===== config.mk =====
export PLATFORM = ihp-sg13g2
export DESIGN_NAME = mem_uart
export DESIGN_NICKNAME = d
export VERILOG_FILES = /design/src/rtl/m6809_pkg.sv /design/src/rtl/uart_rx_fifo.sv /design/src/rtl/mem_uart.sv
export SDC_FILE = /design/constraint.sdc
export NUM_CORES = 1
export LEC_CHECK = 0
export BUFFER_PORTS_ARGS = -buffer_cell sg13g2_buf_2
export CAP_MARGIN = 40
export CORE_ASPECT_RATIO = 1.25
export CORE_MARGIN = 25
export CORE_UTILIZATION = 55
export CTS_CLUSTER_DIAMETER = 30
export DETAILED_ROUTE_END_ITERATION = 16
export GPL_ROUTABILITY_DRIVEN = 0
export PLACE_DENSITY = 0.78
export SETUP_SLACK_MARGIN = 0.15
export SLEW_MARGIN = 0
export SYNTH_ARGS = -nofsm -noshare
export SYNTH_HDL_FRONTEND = slang
export SYNTH_SLANG_ARGS = --single-unit

===== constraint.sdc =====
create_clock -name clk -period 2.95 [get_ports clk]
set_input_delay 0.4425 -clock clk [delete_from_list [all_inputs] [get_ports clk]]
set_output_delay 0.4425 -clock clk [all_outputs]
set_load 0.02 [all_outputs]

===== src/rtl/m6809_pkg.sv =====
// m6809 core bus shared definitions.
// UART register map, status bits, FSM states.
package m6809_pkg;

  localparam logic [1:0] UART_DATA   = 2'd0;
  localparam logic [1:0] UART_STATUS = 2'd1;
  localparam logic [1:0] UART_CTRL   = 2'd2;

  localparam int ST_RDRF = 0;
  localparam int ST_TDRE = 1;
  localparam int ST_OVR  = 2;
  localparam int ST_FE   = 3;
  localparam int ST_IRQ  = 7;

  typedef enum logic [1:0] {
    TX_IDLE,
    TX_START,
    TX_DATA,
    TX_STOP
  } tx_state_e;

  typedef enum logic [1:0] {
    RX_IDLE,
    RX_START,
    RX_DATA,
    RX_STOP
  } rx_state_e;

endpackage


===== src/rtl/uart_rx_fifo.sv =====
// Receive byte FIFO for mem_uart.
// Extra pointer MSB separates full from empty.
module uart_rx_fifo #(
  parameter int DEPTH = 4
) (
  input  logic       clk,
  input  logic       reset,
  input  logic       push,
  input  logic       pop,
  input  logic [7:0] wdata,
  output logic       full,
  output logic       empty,
  output logic [7:0] head
);

  localparam int AW = $clog2(DEPTH);

  logic [7:0] mem [DEPTH];
  logic [AW:0] wp_q;
  logic [AW:0] rp_q;
  logic do_pop;
  logic do_push;

  assign empty = (wp_q == rp_q);
  assign full = (wp_q[AW] != rp_q[AW])
             && (wp_q[AW-1:0] == rp_q[AW-1:0]);
  // A pop frees the slot, so a push on full still fits.
  assign do_pop = pop && !empty;
  assign do_push = push && (!full || do_pop);
  assign head = mem[rp_q[AW-1:0]];

  // Pointer update.
  always_ff @(posedge clk) begin
    if (reset) begin
      wp_q <= '0;
      rp_q <= '0;
    end else begin
      if (do_push) wp_q <= wp_q + 1'b1;
      if (do_pop) rp_q <= rp_q + 1'b1;
    end
  end

  // Storage write.
  always_ff @(posedge clk) begin
    if (do_push) mem[wp_q[AW-1:0]] <= wdata;
  end

endmodule


===== src/rtl/mem_uart.sv =====
// Memory-mapped 8N1 UART on the m6809 bus.
// TX and RX FSMs, control/status, RX FIFO.
import m6809_pkg::*;

module mem_uart #(
  parameter int CLK_DIV  = 16,
  parameter int RX_DEPTH = 4
) (
  input  logic       clk,
  input  logic       reset,
  input  logic       sel,
  input  logic       wr_n,
  input  logic [1:0] a,
  input  logic [7:0] din,
  output logic [7:0] dout,
  input  logic       rxd,
  output logic       txd,
  output logic       irq
);

  localparam int CW = $clog2(CLK_DIV);
  localparam logic [CW-1:0] BIT_LAST = CW'(CLK_DIV - 1);
  localparam logic [CW-1:0] HALF_LAST = CW'(CLK_DIV / 2 - 1);

  tx_state_e tx_state_q, tx_state_d;
  rx_state_e rx_state_q, rx_state_d;

  logic [7:0] hold_q;
  logic       tdre_q;
  logic [7:0] tx_sh_q;
  logic [CW-1:0] tx_cnt_q;
  logic [2:0] tx_idx_q;
  logic       tx_tick;
  logic       tx_load;
  logic       tx_bit;

  logic       rs1_q;
  logic       rs2_q;
  logic       rxs;
  logic [7:0] rx_sh_q;
  logic [CW-1:0] rx_cnt_q;
  logic [2:0] rx_idx_q;
  logic       rx_tick;
  logic       rx_push;
  logic       fe_set;

  logic       rxie_q;
  logic       txie_q;
  logic       ovr_q;
  logic       fe_q;
  logic       ovr_set;

  logic       fifo_full;
  logic       fifo_empty;
  logic [7:0] fifo_head;

  logic       wr_data;
  logic       wr_ctrl;
  logic       rd_data;
  logic       rd_status;
  logic [7:0] status;

  assign wr_data = sel && !wr_n && (a == UART_DATA) && tdre_q;
  assign wr_ctrl = sel && !wr_n && (a == UART_CTRL);
  assign rd_data = sel && wr_n && (a == UART_DATA);
  assign rd_status = sel && wr_n && (a == UART_STATUS);
  assign rxs = rs2_q;

  // When full, a same-cycle pop always succeeds, so only a bare push overflows.
  assign ovr_set = rx_push && fifo_full && !rd_data;

  assign irq = (rxie_q && !fifo_empty)
            || (txie_q && tdre_q)
            || (rxie_q && (ovr_q || fe_q));

  uart_rx_fifo #(
    .DEPTH(RX_DEPTH)
  ) u_fifo (
    .clk  (clk),
    .reset(reset),
    .push (rx_push),
    .pop  (rd_data),
    .wdata(rx_sh_q),
    .full (fifo_full),
    .empty(fifo_empty),
    .head (fifo_head)
  );

  // FSM state registers.
  always_ff @(posedge clk) begin
    if (reset) begin
      tx_state_q <= TX_IDLE;
      rx_state_q <= RX_IDLE;
    end else begin
      tx_state_q <= tx_state_d;
      rx_state_q <= rx_state_d;
    end
  end

  // TX next state and serial bit.
  always_comb begin
    tx_state_d = tx_state_q;
    tx_load = 1'b0;
    tx_bit = 1'b1;
    tx_tick = (tx_cnt_q == '0);
    unique case (tx_state_q)
      TX_IDLE: begin
        if (!tdre_q) begin
          tx_load = 1'b1;
          tx_state_d = TX_START;
        end
      end
      TX_START: begin
        tx_bit = 1'b0;
        if (tx_tick) tx_state_d = TX_DATA;
      end
      TX_DATA: begin
        tx_bit = tx_sh_q[0];
        if (tx_tick && tx_idx_q == 3'd7) tx_state_d = TX_STOP;
      end
      TX_STOP: begin
        if (tx_tick) tx_state_d = TX_IDLE;
      end
      default: tx_state_d = TX_IDLE;
    endcase
  end

  // TX datapath; txd is registered so it lags the FSM by one cycle.
  always_ff @(posedge clk) begin
    if (reset) begin
      hold_q <= '0;
      tdre_q <= 1'b1;
      tx_sh_q <= '0;
      tx_cnt_q <= BIT_LAST;
      tx_idx_q <= '0;
      txd <= 1'b1;
    end else begin
      txd <= tx_bit;
      if (wr_data) hold_q <= din;
      if (tx_load) tdre_q <= 1'b1;
      else if (wr_data) tdre_q <= 1'b0;
      if (tx_state_q == TX_IDLE) tx_cnt_q <= BIT_LAST;
      else if (tx_tick) tx_cnt_q <= BIT_LAST;
      else tx_cnt_q <= tx_cnt_q - 1'b1;
      if (tx_load) begin
        tx_sh_q <= hold_q;
        tx_idx_q <= '0;
      end else if (tx_state_q == TX_DATA && tx_tick) begin
        tx_sh_q <= {1'b1, tx_sh_q[7:1]};
        tx_idx_q <= tx_idx_q + 1'b1;
      end
    end
  end

  // rxd synchroniser.
  always_ff @(posedge clk) begin
    if (reset) begin
      rs1_q <= 1'b1;
      rs2_q <= 1'b1;
    end else begin
      rs1_q <= rxd;
      rs2_q <= rs1_q;
    end
  end

  // RX next state, push and framing error.
  always_comb begin
    rx_state_d = rx_state_q;
    rx_tick = (rx_cnt_q == '0);
    rx_push = 1'b0;
    fe_set = 1'b0;
    unique case (rx_state_q)
      RX_IDLE: begin
        if (!rxs) rx_state_d = RX_START;
      end
      RX_START: begin
        if (rx_tick) rx_state_d = rxs ? RX_IDLE : RX_DATA;
      end
      RX_DATA: begin
        if (rx_tick && rx_idx_q == 3'd7) rx_state_d = RX_STOP;
      end
      RX_STOP: begin
        if (rx_tick) begin
          rx_state_d = RX_IDLE;
          rx_push = rxs;
          fe_set = !rxs;
        end
      end
      default: rx_state_d = RX_IDLE;
    endcase
  end

  // RX datapath; idle preloads a half-bit count to hit mid start bit.
  always_ff @(posedge clk) begin
    if (reset) begin
      rx_cnt_q <= HALF_LAST;
      rx_idx_q <= '0;
      rx_sh_q <= '0;
    end else begin
      if (rx_state_q == RX_IDLE) rx_cnt_q <= HALF_LAST;
      else if (rx_tick) rx_cnt_q <= BIT_LAST;
      else rx_cnt_q <= rx_cnt_q - 1'b1;
      if (rx_state_q == RX_START) rx_idx_q <= '0;
      else if (rx_state_q == RX_DATA && rx_tick) begin
        rx_sh_q <= {rxs, rx_sh_q[7:1]};
        rx_idx_q <= rx_idx_q + 1'b1;
      end
    end
  end

  // Control and sticky flags; a new event beats a status-read clear.
  always_ff @(posedge clk) begin
    if (reset) begin
      rxie_q <= 1'b0;
      txie_q <= 1'b0;
      ovr_q <= 1'b0;
      fe_q <= 1'b0;
    end else begin
      if (wr_ctrl) begin
        rxie_q <= din[0];
        txie_q <= din[1];
      end
      if (ovr_set) ovr_q <= 1'b1;
      else if (rd_status) ovr_q <= 1'b0;
      if (fe_set) fe_q <= 1'b1;
      else if (rd_status) fe_q <= 1'b0;
    end
  end

  // Status byte.
  always_comb begin
    status = '0;
    status[ST_RDRF] = !fifo_empty;
    status[ST_TDRE] = tdre_q;
    status[ST_OVR] = ovr_q;
    status[ST_FE] = fe_q;
    status[ST_IRQ] = irq;
  end

  // Read data mux.
  always_comb begin
    dout = '0;
    unique case (a)
      UART_DATA:   dout = fifo_empty ? 8'h00 : fifo_head;
      UART_STATUS: dout = status;
      UART_CTRL:   dout = {6'b0, txie_q, rxie_q};
      default:     dout = '0;
    endcase
  end

endmodule


==> impl_metrics.toml, run 1 <==
[outcome]
status = "complete, but fails checks"
violations = "fanout limit"

[timing]
relSlewSlack_pct = 77.7
slew_violations = 0
fanout_violations = 1
final_hold_viol_count = 0
fin_tns_setup_ps = 0
worst_pin_slew_ps = 558
rsz0062_at_grt = "no"
fin_hold_ws_ps = 267
timing.fmax_ghz = 0.518
final-setup-viol-count = 0
fin_crit_ps = 1930
finClkSkew_ps = 3.38
finalCritPeriodShare_pct = 65.4

[grt]
busiest_layer = "Metal2"
grt_use_metal4_pct = 0
antenna_found_initial = 0
grt_first_pass_wirelength_mm = 20.2
metal2_usage_pct = 16.6
grt_util_metal3_pct = 8.62
grt_pass1_vias = 3125
grt_overflow = 0
grtUsageTotal_pct = 6.05
grt_max_degree = 17

[synth]
synth.area.mux_share_pct = 15.5
synth_seq_cells = 90
synth_comb_area_leader = "simple AND/OR/NAND/NOR gates"
avgSynthCellArea_um2 = 20.0
netlist_instances = 409
synth-xor-area-share_pct = 1.78
synthFlopType = "dfrbpq_1"
synth_warnings = 1
netlist-cell-type-count = 33
synth-simple-area-share_pct = 18.4
synth.yosys.seq_area_share_pct = 54.0
synth_compound_area_share_pct = 4.98
synth_area_mm2 = 0.00816

[worst_setup_path]
crit_path_end_kind = "primary output"
arrival_ps = 1490
crit_required_ps = 2510
r2r-start = "rx_cnt_q[0]"
worstSetupStartpointType = "flip-flop"
path_max_fanout = 8
worstSetupPathType = "reg2out"

[drt]
drt_iter0_drc = 191
firstDrtPassIters = 4
totalWireLength_mm = 12.3
ant_nets = 0
via_per_inst = 5.72
drc = 0
routedWlPerCell_um = 23.2
num_vias = 3041

[die]
die_y_um = 186
row_count = 35
io_pins = 25
core_area_mm2 = 0.0144
die_area_mm2 = 0.0296
initial_core_util_pct = 56.9
fp.dieW_um = 159
n_tap_cell = 0

[finish]
area_delta_synth_final_pct = 12.7
fillCellCount = 688
nets = 543
drive_gt1_share_pct = 9.02
antenna_cells = 0
final_cell_mix = "dfrbpq_1 (90), tiehi (90), mux2_1 (53), nor2_1 (42), nand2_1 (39)"
finish.instance_area_mm2 = 0.00920

[clock_network]
clock_path_buffers = 2
cts_tree = "built"
clock_latency_ps = 340
clock_sinks = 90
cts_root_buf = "buf_4"
clkSlewWorstSetupHoldPaths_ps = 30
cts_setup_buffers = 0
hold_buffers = 0
cts_buffers = 17
cts_max_level = 4
cts_resized = 0

[pwr]
cellPowerDensity_mw_per_mm2 = 264
power.leakage_nw = 372
total_power_mw = 2.43
max-vdd-ir-drop_mv = 3.53

[placement]
placed_cell_area_mm2 = 0.00878
dp.final_hpwl_mm = 9.14
io_buffers = 24

[job]
drv_cap = 0

[min_path]
hold_class = "in2reg"
worstHoldStart = "rxd"
per-layer routing:
metal	part of all wire [%]	wire (µm)	vias up
Metal3	40	4950	36
Metal4	1.0	125	3
Metal1	-	-	1639
Metal5	0.19	24	-
Metal2	59	7240	1363
per-stage QoR:
stage | util (%) | setup slack (ps) | std cells
floorplan | - | 1520 | 498
global placement | 61.2 | 1100 | 509
detailed placement | 61.2 | 1080 | 509
CTS | 64.1 | 1010 | 532
global route | 64.1 | 896 | 532
finish | 64.1 | 1020 | 532
area by class of cell:
cell class	instances	area, µm²	share of cell area (%)
Clock buffer	17	392	4.26
Inverter	7	38.1	0.414
Tie cell	90	653	7.10
Clock inverter	6	32.7	0.355
Multi-Input combinational cell	279	3320	36.1
Timing Repair Buffer	43	357	3.88
Sequential cell	90	4410	47.9
worst paths after layout:
path	slack, ps	cells after the start	to
min reg2reg	300	1	rs2_q
min	270	2	rs1_q
max reg2reg	1260	4	rx_sh_q[0]
max	1020	5	dout[7]
kinds of logic after synthesis:
family,after synthesis
AOI/OAI and AO/OA,39
xor gates and xnor gates,10
buffers and inverters,39
DFF,90
muxes,61
other,1
and+or+nand+nor,169
flip-flops by register name, summed over array words and instances, names as in the netlist, named ones only:
| signal | flops |
|---|---|
| fe_q | 1 |
| hold_q | 8 |
| ovr_q | 1 |
| rs1_q | 1 |
| rs2_q | 1 |
| rx_cnt_q | 4 |
| rx_idx_q | 3 |
| rx_sh_q | 8 |
| rx_state_q | 2 |
| rxie_q | 1 |
| tdre_q | 1 |
| tx_cnt_q | 4 |
| tx_idx_q | 3 |
| tx_sh_q | 8 |
| tx_state_q | 2 |
| txd | 1 |
| txie_q | 1 |
| u_fifo.mem | 32 |
| u_fifo.rp_q | 3 |
| u_fifo.wp_q | 3 |
cell usage after synthesis, types with 9 or more instances:
cell type   n  area share (%)
nor2b_1    19             2.1
dfrbpq_1   90              54
nand4_1     9             1.2
xor2_1      9             1.6
nand2_1    39             3.5
a21oi_1    19             2.1
nand3_1    11             1.2
nor2_1     42             3.7
buf_1      15             1.3
mux2_1     53              12
worst max-delay path: stages (launching register included):
cell and delay, ps:
dfrbpq_1 460, mux4_1 280, inv_1 50, nor4_1 120, a21o_1 130, buf_2 110
report_power, final:
part / switching [mW] / internal [mW] / total, mW
sequential: 0.00499 / 1.64 / 1.65
clock: 0.307 / 0.416 / 0.723
combinational: 0.0413 / 0.0207 / 0.0620
total: 0.353 / 2.08 / 2.43
(Power assumes the default switching activity.)
==> run 2: changes to the inputs <==
--- a/config.mk
+++ b/config.mk
@@ -9,11 +9,11 @@
 export CAP_MARGIN = 40
 export CORE_ASPECT_RATIO = 1.25
 export CORE_MARGIN = 25
-export CORE_UTILIZATION = 55
+export CORE_UTILIZATION = 54
 export CTS_CLUSTER_DIAMETER = 30
 export DETAILED_ROUTE_END_ITERATION = 16
 export GPL_ROUTABILITY_DRIVEN = 0
-export PLACE_DENSITY = 0.78
+export PLACE_DENSITY = 0.79
 export SETUP_SLACK_MARGIN = 0.15
 export SLEW_MARGIN = 0
 export SYNTH_ARGS = -nofsm -noshare
==> constraint.sdc (replaced) <==
create_clock -name clk -period 1.65 [get_ports clk]
set_input_delay 0.2475 -clock clk [delete_from_list [all_inputs] [get_ports clk]]
set_output_delay 0.2475 -clock clk [all_outputs]
set_load 0.02 [all_outputs]
==> run 2 against run 1 <==
The run still ends with fanout limit unresolved. Count of clock-buffer cells in the layout unchanged. Global-route usage decreased by 0.39 points. Sequential power increased by 79%. Via count increased by 4.5%. Core utilization increased by 2.2 points.
==> impl_metrics.toml, run 2 (synthesis results as in run 1) <==
[worst_setup_path]
worstSetupStartpointType = "flip-flop"
crit_required_ps = 1860
crit_path_end_kind = "flip-flop"
path_max_fanout = 3
worstSetupPathType = "reg2reg"
path_common_cell = "buf_1"
arrival_ps = 1750
startpoint = "u_fifo.rp_q[0]"
slowest_stage = "dfrbpq_2"
cp_num_buf_inv = 14
r2r-start = "u_fifo.rp_q[0]"
cp_cell_sequence = "buf_1 -> buf_1 -> buf_1 -> buf_1 -> buf_1 -> buf_1 -> buf_1 -> buf_1 -> buf_1 -> buf_1 -> buf_1 -> buf_1 -> buf_1 -> inv_1 -> nor3_2 -> mux2_1"
slowest_delay_ps = 210
path_delay_family = "buffers and inverters"

[placement]
io_buffers = 24
placed_cell_area_mm2 = 0.00882
place_ws_ps = 218
dp.final_hpwl_mm = 9.09

[timing]
fin_tns_setup_ps = 0
fanout_violations = 1
setup_slack_ps = 118
slew_violations = 0
timing.fmax_ghz = 0.653
finalCritPeriodShare_pct = 92.8
rsz0062_at_grt = "yes"
worst_pin_slew_ps = 312
final_hold_viol_count = 0
finClkSkew_ps = 4.84
final-setup-viol-count = 0
relSlewSlack_pct = 87.6
fin_crit_ps = 1530

[finish]
antenna_cells = 0
finish.instance_area_mm2 = 0.00961
drive_gt1_share_pct = 11.9
nets = 582
final_common_cell = "tiehi"
area_delta_synth_final_pct = 17.7
fillCellCount = 664
largest_register_ff_count = 32
final_util_pct = 66.4
final_cell_mix = "tiehi (90), dfrbpq_1 (82), mux2_1 (53), buf_1 (52), nor2_1 (42)"

[grt]
grt_max_degree = 17
grt_first_pass_wirelength_mm = 19.9
grt_overflow = 0
antenna_found_initial = 0
grtUsageTotal_pct = 5.65
grt_pass1_vias = 3213

[clock_network]
clock_latency_ps = 330
hold_buffers = 0
clkSlewWorstSetupHoldPaths_ps = 40
cts_buffers = 17
clock_sinks = 90
cts_max_level = 4
clock_path_buffers = 2
cts_root_buf = "buf_4"
cts_tree = "built"

[pwr]
max-vdd-ir-drop_mv = 7.58
cellPowerDensity_mw_per_mm2 = 452
power.leakage_nw = 362
total_power_mw = 4.34

[die]
core_area_mm2 = 0.0145
io_pins = 25
n_tap_cell = 0
fp.dieW_um = 160
die_y_um = 187
initial_core_util_pct = 56.4
row_count = 35
die_area_mm2 = 0.0300

[drt]
totalWireLength_mm = 12.6
wirelength_metal2_mm = 6.82
ant_nets = 0
routedWlPerCell_um = 22.0
drc = 0
dr_wl_metal3_mm = 5.23
num_vias = 3178
via_per_inst = 5.57
drt_iter0_drc = 117
wl_metal4_um = 506
highest_layer = "Metal4"
firstDrtPassIters = 4

[job]
drv_cap = 0

[min_path]
hold_class = "in2reg"
worstHoldStart = "rxd"

[outcome]
violations = "fanout limit"
status = "complete, but fails checks"
-- run 2: changes by cell type in the layout (fill, tap and decap cells not counted), moves of 2 or more --
| cell | change |
|---|---|
| nor4_1 | -2 |
| buf_8 | +4 |
| dfrbpq_1 | -8 |
| buf_1 | +34 |
| a21o_2 | +2 |
| a21o_1 | -2 |
| dfrbpq_2 | +8 |
| nor4_2 | +2 |
-- run 2: layer usage --
| metal | track usage (%) | vias to the layer above |
|---|---|---|
| Metal5 | 0 | - |
| Metal4 | 0.192 | 0 |
| Metal3 | 8.79 | 83 |
| Metal2 | 14.2 | 1385 |
| Metal1 | - | 1710 |
-- run 2: path summary, 6_finish.rpt --
kind          endpoint  slack [ps]  depth (start not counted)
max          flip-flop         120                         16
min              rs1_q          80                          2
max reg2reg  flip-flop         120                         16
min reg2reg      rs2_q         300                          1
-- run 2: worst reg2reg max path, stage by stage, from the launching register on --
cell and delay [ps]:
dfrbpq_2 210, buf_1 80, buf_1 70, buf_1 60, buf_1 60, buf_1 70
buf_1 70, buf_1 70, buf_1 60, buf_1 60, buf_1 60, buf_1 60
buf_1 60, buf_1 70, inv_1 50, nor3_2 110, mux2_1 180
-- run 2: layout make-up --
cell class	count	area, µm²	share of cell area (%)
Multi-Input combinational cell	279	3360	35.0
Clock inverter	6	32.7	0.340
Timing Repair Buffer	82	708	7.37
Clock buffer	17	392	4.08
Inverter	7	38.1	0.397
Tie cell	90	653	6.80
Sequential cell	90	4420	46.0
-- run 2: report_power, final --
group          internal, mW  switching (mW)  total (mW)
clock                 0.742           0.538        1.28
combinational        0.0384          0.0756       0.114
sequential             2.94         0.00864        2.95
total                  3.72           0.622        4.34
-- run 2: what timing repair did --
item                       in CTS  in global routing
setup endpoints to repair       9                 18
setup buffers                  11                 22
gates resized for setup        11                 11
pin swaps                       6                  7
-- run 2: metrics by stage --
stage	cells	hold WS, ps
finish	571	77.2
global route	571	47.9
CTS	549	62.9
detailed placement	515	288
global placement	515	287
floorplan	498	266
==> run 3: changes to the inputs <==
--- a/config.mk
+++ b/config.mk
@@ -7,13 +7,15 @@
 export LEC_CHECK = 0
 export BUFFER_PORTS_ARGS = -buffer_cell sg13g2_buf_2
 export CAP_MARGIN = 40
+export CELL_PAD_IN_SITES_DETAIL_PLACEMENT = 1
+export CELL_PAD_IN_SITES_GLOBAL_PLACEMENT = 2
 export CORE_ASPECT_RATIO = 1.25
 export CORE_MARGIN = 25
-export CORE_UTILIZATION = 54
+export CORE_UTILIZATION = 39
 export CTS_CLUSTER_DIAMETER = 30
 export DETAILED_ROUTE_END_ITERATION = 16
 export GPL_ROUTABILITY_DRIVEN = 0
-export PLACE_DENSITY = 0.79
+export PLACE_DENSITY_LB_ADDON = 0.1
 export SETUP_SLACK_MARGIN = 0.15
 export SLEW_MARGIN = 0
 export SYNTH_ARGS = -nofsm -noshare
==> run 3 against run 2 <==
The run still ends with fanout limit unresolved. Non-clock buffer count fell by 15. Cell count fell by 2.6%. Hold slack improved by 43 ps. Total power rose by 20%. First-iteration DRC count rose by 50%. Maximum frequency rose by 5.1%. Count of clock-buffer cells in the layout did not move. Combinational power rose by 4%. Via count fell by 3.3%. Critical path type is now reg2out. Highest routed layer unchanged.
==> impl_metrics.toml, run 3 (synthesis results as in run 1) <==
[finish]
drive_gt1_share_pct = 12.2
area_delta_synth_final_pct = 20.6
final_cell_mix = "tiehi (90), dfrbpq_1 (83), mux2_1 (53), nor2_1 (42), nand2_1 (39)"
multiInputGateArea_mm2 = 0.00336
regArea_mm2 = 0.00442
fillCellCount = 1336
nets = 567
antenna_cells = 0
finish.instance_area_mm2 = 0.00984
final_common_cell = "tiehi"
largest_register_ff_count = 32

[die]
die_y_um = 212
n_tap_cell = 0
fp.dieW_um = 179
row_count = 42
initial_core_util_pct = 40.0
io_pins = 25
core_area_mm2 = 0.0204
die_area_mm2 = 0.0380

[worst_setup_path]
cp_num_buf_inv = 3
worstSetupStartpointType = "flip-flop"
regToRegSetupSlack_ps = 280
slowest_stage = "dfrbpq_1"
crit_required_ps = 1400
r2r-start = "rx_cnt_q[0]"
r2r_end = "u_fifo.mem[1][4]"
path_max_fanout = 7
worstSetupPathType = "reg2out"
slowest_delay_ps = 230
path_delay_family = "buffers and inverters"
cp_cell_sequence = "buf_8 -> mux4_1 -> inv_1 -> nor4_2 -> a21o_1 -> buf_8"
rr_worst_depth = 7
path_common_cell = "buf_8"
arrival_ps = 1210
crit_path_end_kind = "primary output"

[pwr]
p_int_mw = 4.44
power.leakage_nw = 667
p_clk_share_pct = 41.1
p_comb_share_pct = 2.3
total_power_mw = 5.21
cellPowerDensity_mw_per_mm2 = 530
switching_share_pct = 14.7
max-vdd-ir-drop_mv = 6.38
power_switching_uw = 769
pwr-share-seq_pct = 56.6

[clock_network]
clock_path_buffers = 2
clock_sinks = 90
hold_buffers = 0
cts_tree = "built"
cts_root_buf = "buf_8"
clkSlewWorstSetupHoldPaths_ps = 30
cts_buffers = 17
clock_latency_ps = 300
cts_max_level = 4

[timing]
timing.fmax_ghz = 0.686
worst_pin_slew_ps = 302
finalCritPeriodShare_pct = 88.3
fin_crit_ps = 1460
finClkSkew_ps = 9.43
final_hold_viol_count = 0
rsz0062_at_grt = "yes"
slew_violations = 0
fanout_violations = 1
final-setup-viol-count = 0
relSlewSlack_pct = 87.9
fin_hold_ws_ps = 120
fin_tns_setup_ps = 0
setup_slack_ps = 193

[placement]
placed_cell_area_mm2 = 0.00886
dp.final_hpwl_mm = 10.5
io_buffers = 24
place_ws_ps = 171

[job]
drv_cap = 0

[grt]
grt_max_degree = 17
grtUsageTotal_pct = 5.33
grt_overflow = 0
grt_pass1_vias = 3409
antenna_found_initial = 0
grt_first_pass_wirelength_mm = 22.5

[drt]
totalWireLength_mm = 14.2
firstDrtPassIters = 4
drc = 0
via_per_inst = 5.53
ant_nets = 0
num_vias = 3074
drt_iter0_drc = 176
routedWlPerCell_um = 25.5

[min_path]
worstHoldStart = "din[7]"
hold_path_depth = 3
hold_class = "in2reg"
whs_endpoint = "hold_q[7]"

[outcome]
violations = "fanout limit"
status = "complete, but fails checks"
==> run 3: changes by cell type in the layout (fill, tap and decap cells not counted), moves of 2 or more <==
cell and change:
buf_1 -17, buf_16 +16, buf_8 -16, buf_2 +3, a21o_1 +2, a21o_2 -2, nor2b_1 -2, nor2b_2 +2
==> run 3: layer usage <==
metal / vias up / global-route usage [%] / wire length, µm
Metal5: - / 0 / 0
Metal4: 0 / 0 / 86
Metal3: 20 / 7.52 / 5310
Metal2: 1365 / 14.5 / 8770
Metal1: 1689 / - / -
==> run 3: timing repair <==
action,in CTS,in global routing
cloned,0,0
endpoints found under the setup margin,8,26
hold endpoints to repair,0,0
pin swaps,5,5
setup buffers,4,10
resized for setup,10,9
==> run 3: through the flow <==
step | util [%] | std cells
2_1_floorplan | - | 498
3_3_place_gp | 43.4 | 519
3_5_place_dp | 43.4 | 519
4_1_cts | 47.6 | 546
5_1_grt | 48.2 | 556
6_report | 48.2 | 556
==> run 3: how the worst max path moves through the flow <==
stage / depth (start not counted) / to
after floorplan: 4 / dout[7]
after global placement: 6 / u_fifo.mem[3][4]
after detailed placement: 6 / u_fifo.mem[3][5]
after CTS: 6 / dout[7]
after global routing: 6 / dout[0]
final: 6 / dout[7]
==> run 3: cell type report <==
type | instances | area share (%)
tie cells | 90 | 6.64
clock inverters | 6 | 0.332
multi-input cells | 279 | 34.1
repair buffers | 67 | 5.97
clock buffers | 17 | 7.61
flip-flops and latches | 90 | 44.9
inverters | 7 | 0.387
==> run 3: power by group through the flow <==
stage / logic, mW / clock network [mW] / registers [mW]
after floorplan: 0.0854 / 0 / 2.97
after global placement: 0.112 / 0 / 2.98
after detailed placement: 0.114 / 0 / 2.98
after CTS: 0.116 / 2.18 / 2.95
after global routing: 0.139 / 2.27 / 2.95
final: 0.118 / 2.14 / 2.95
==> run 3: tightest hold or removal path, cell delays in order <==
cell and delay (ps):
buf_2 60, nand2_1 30, a21oi_1 50
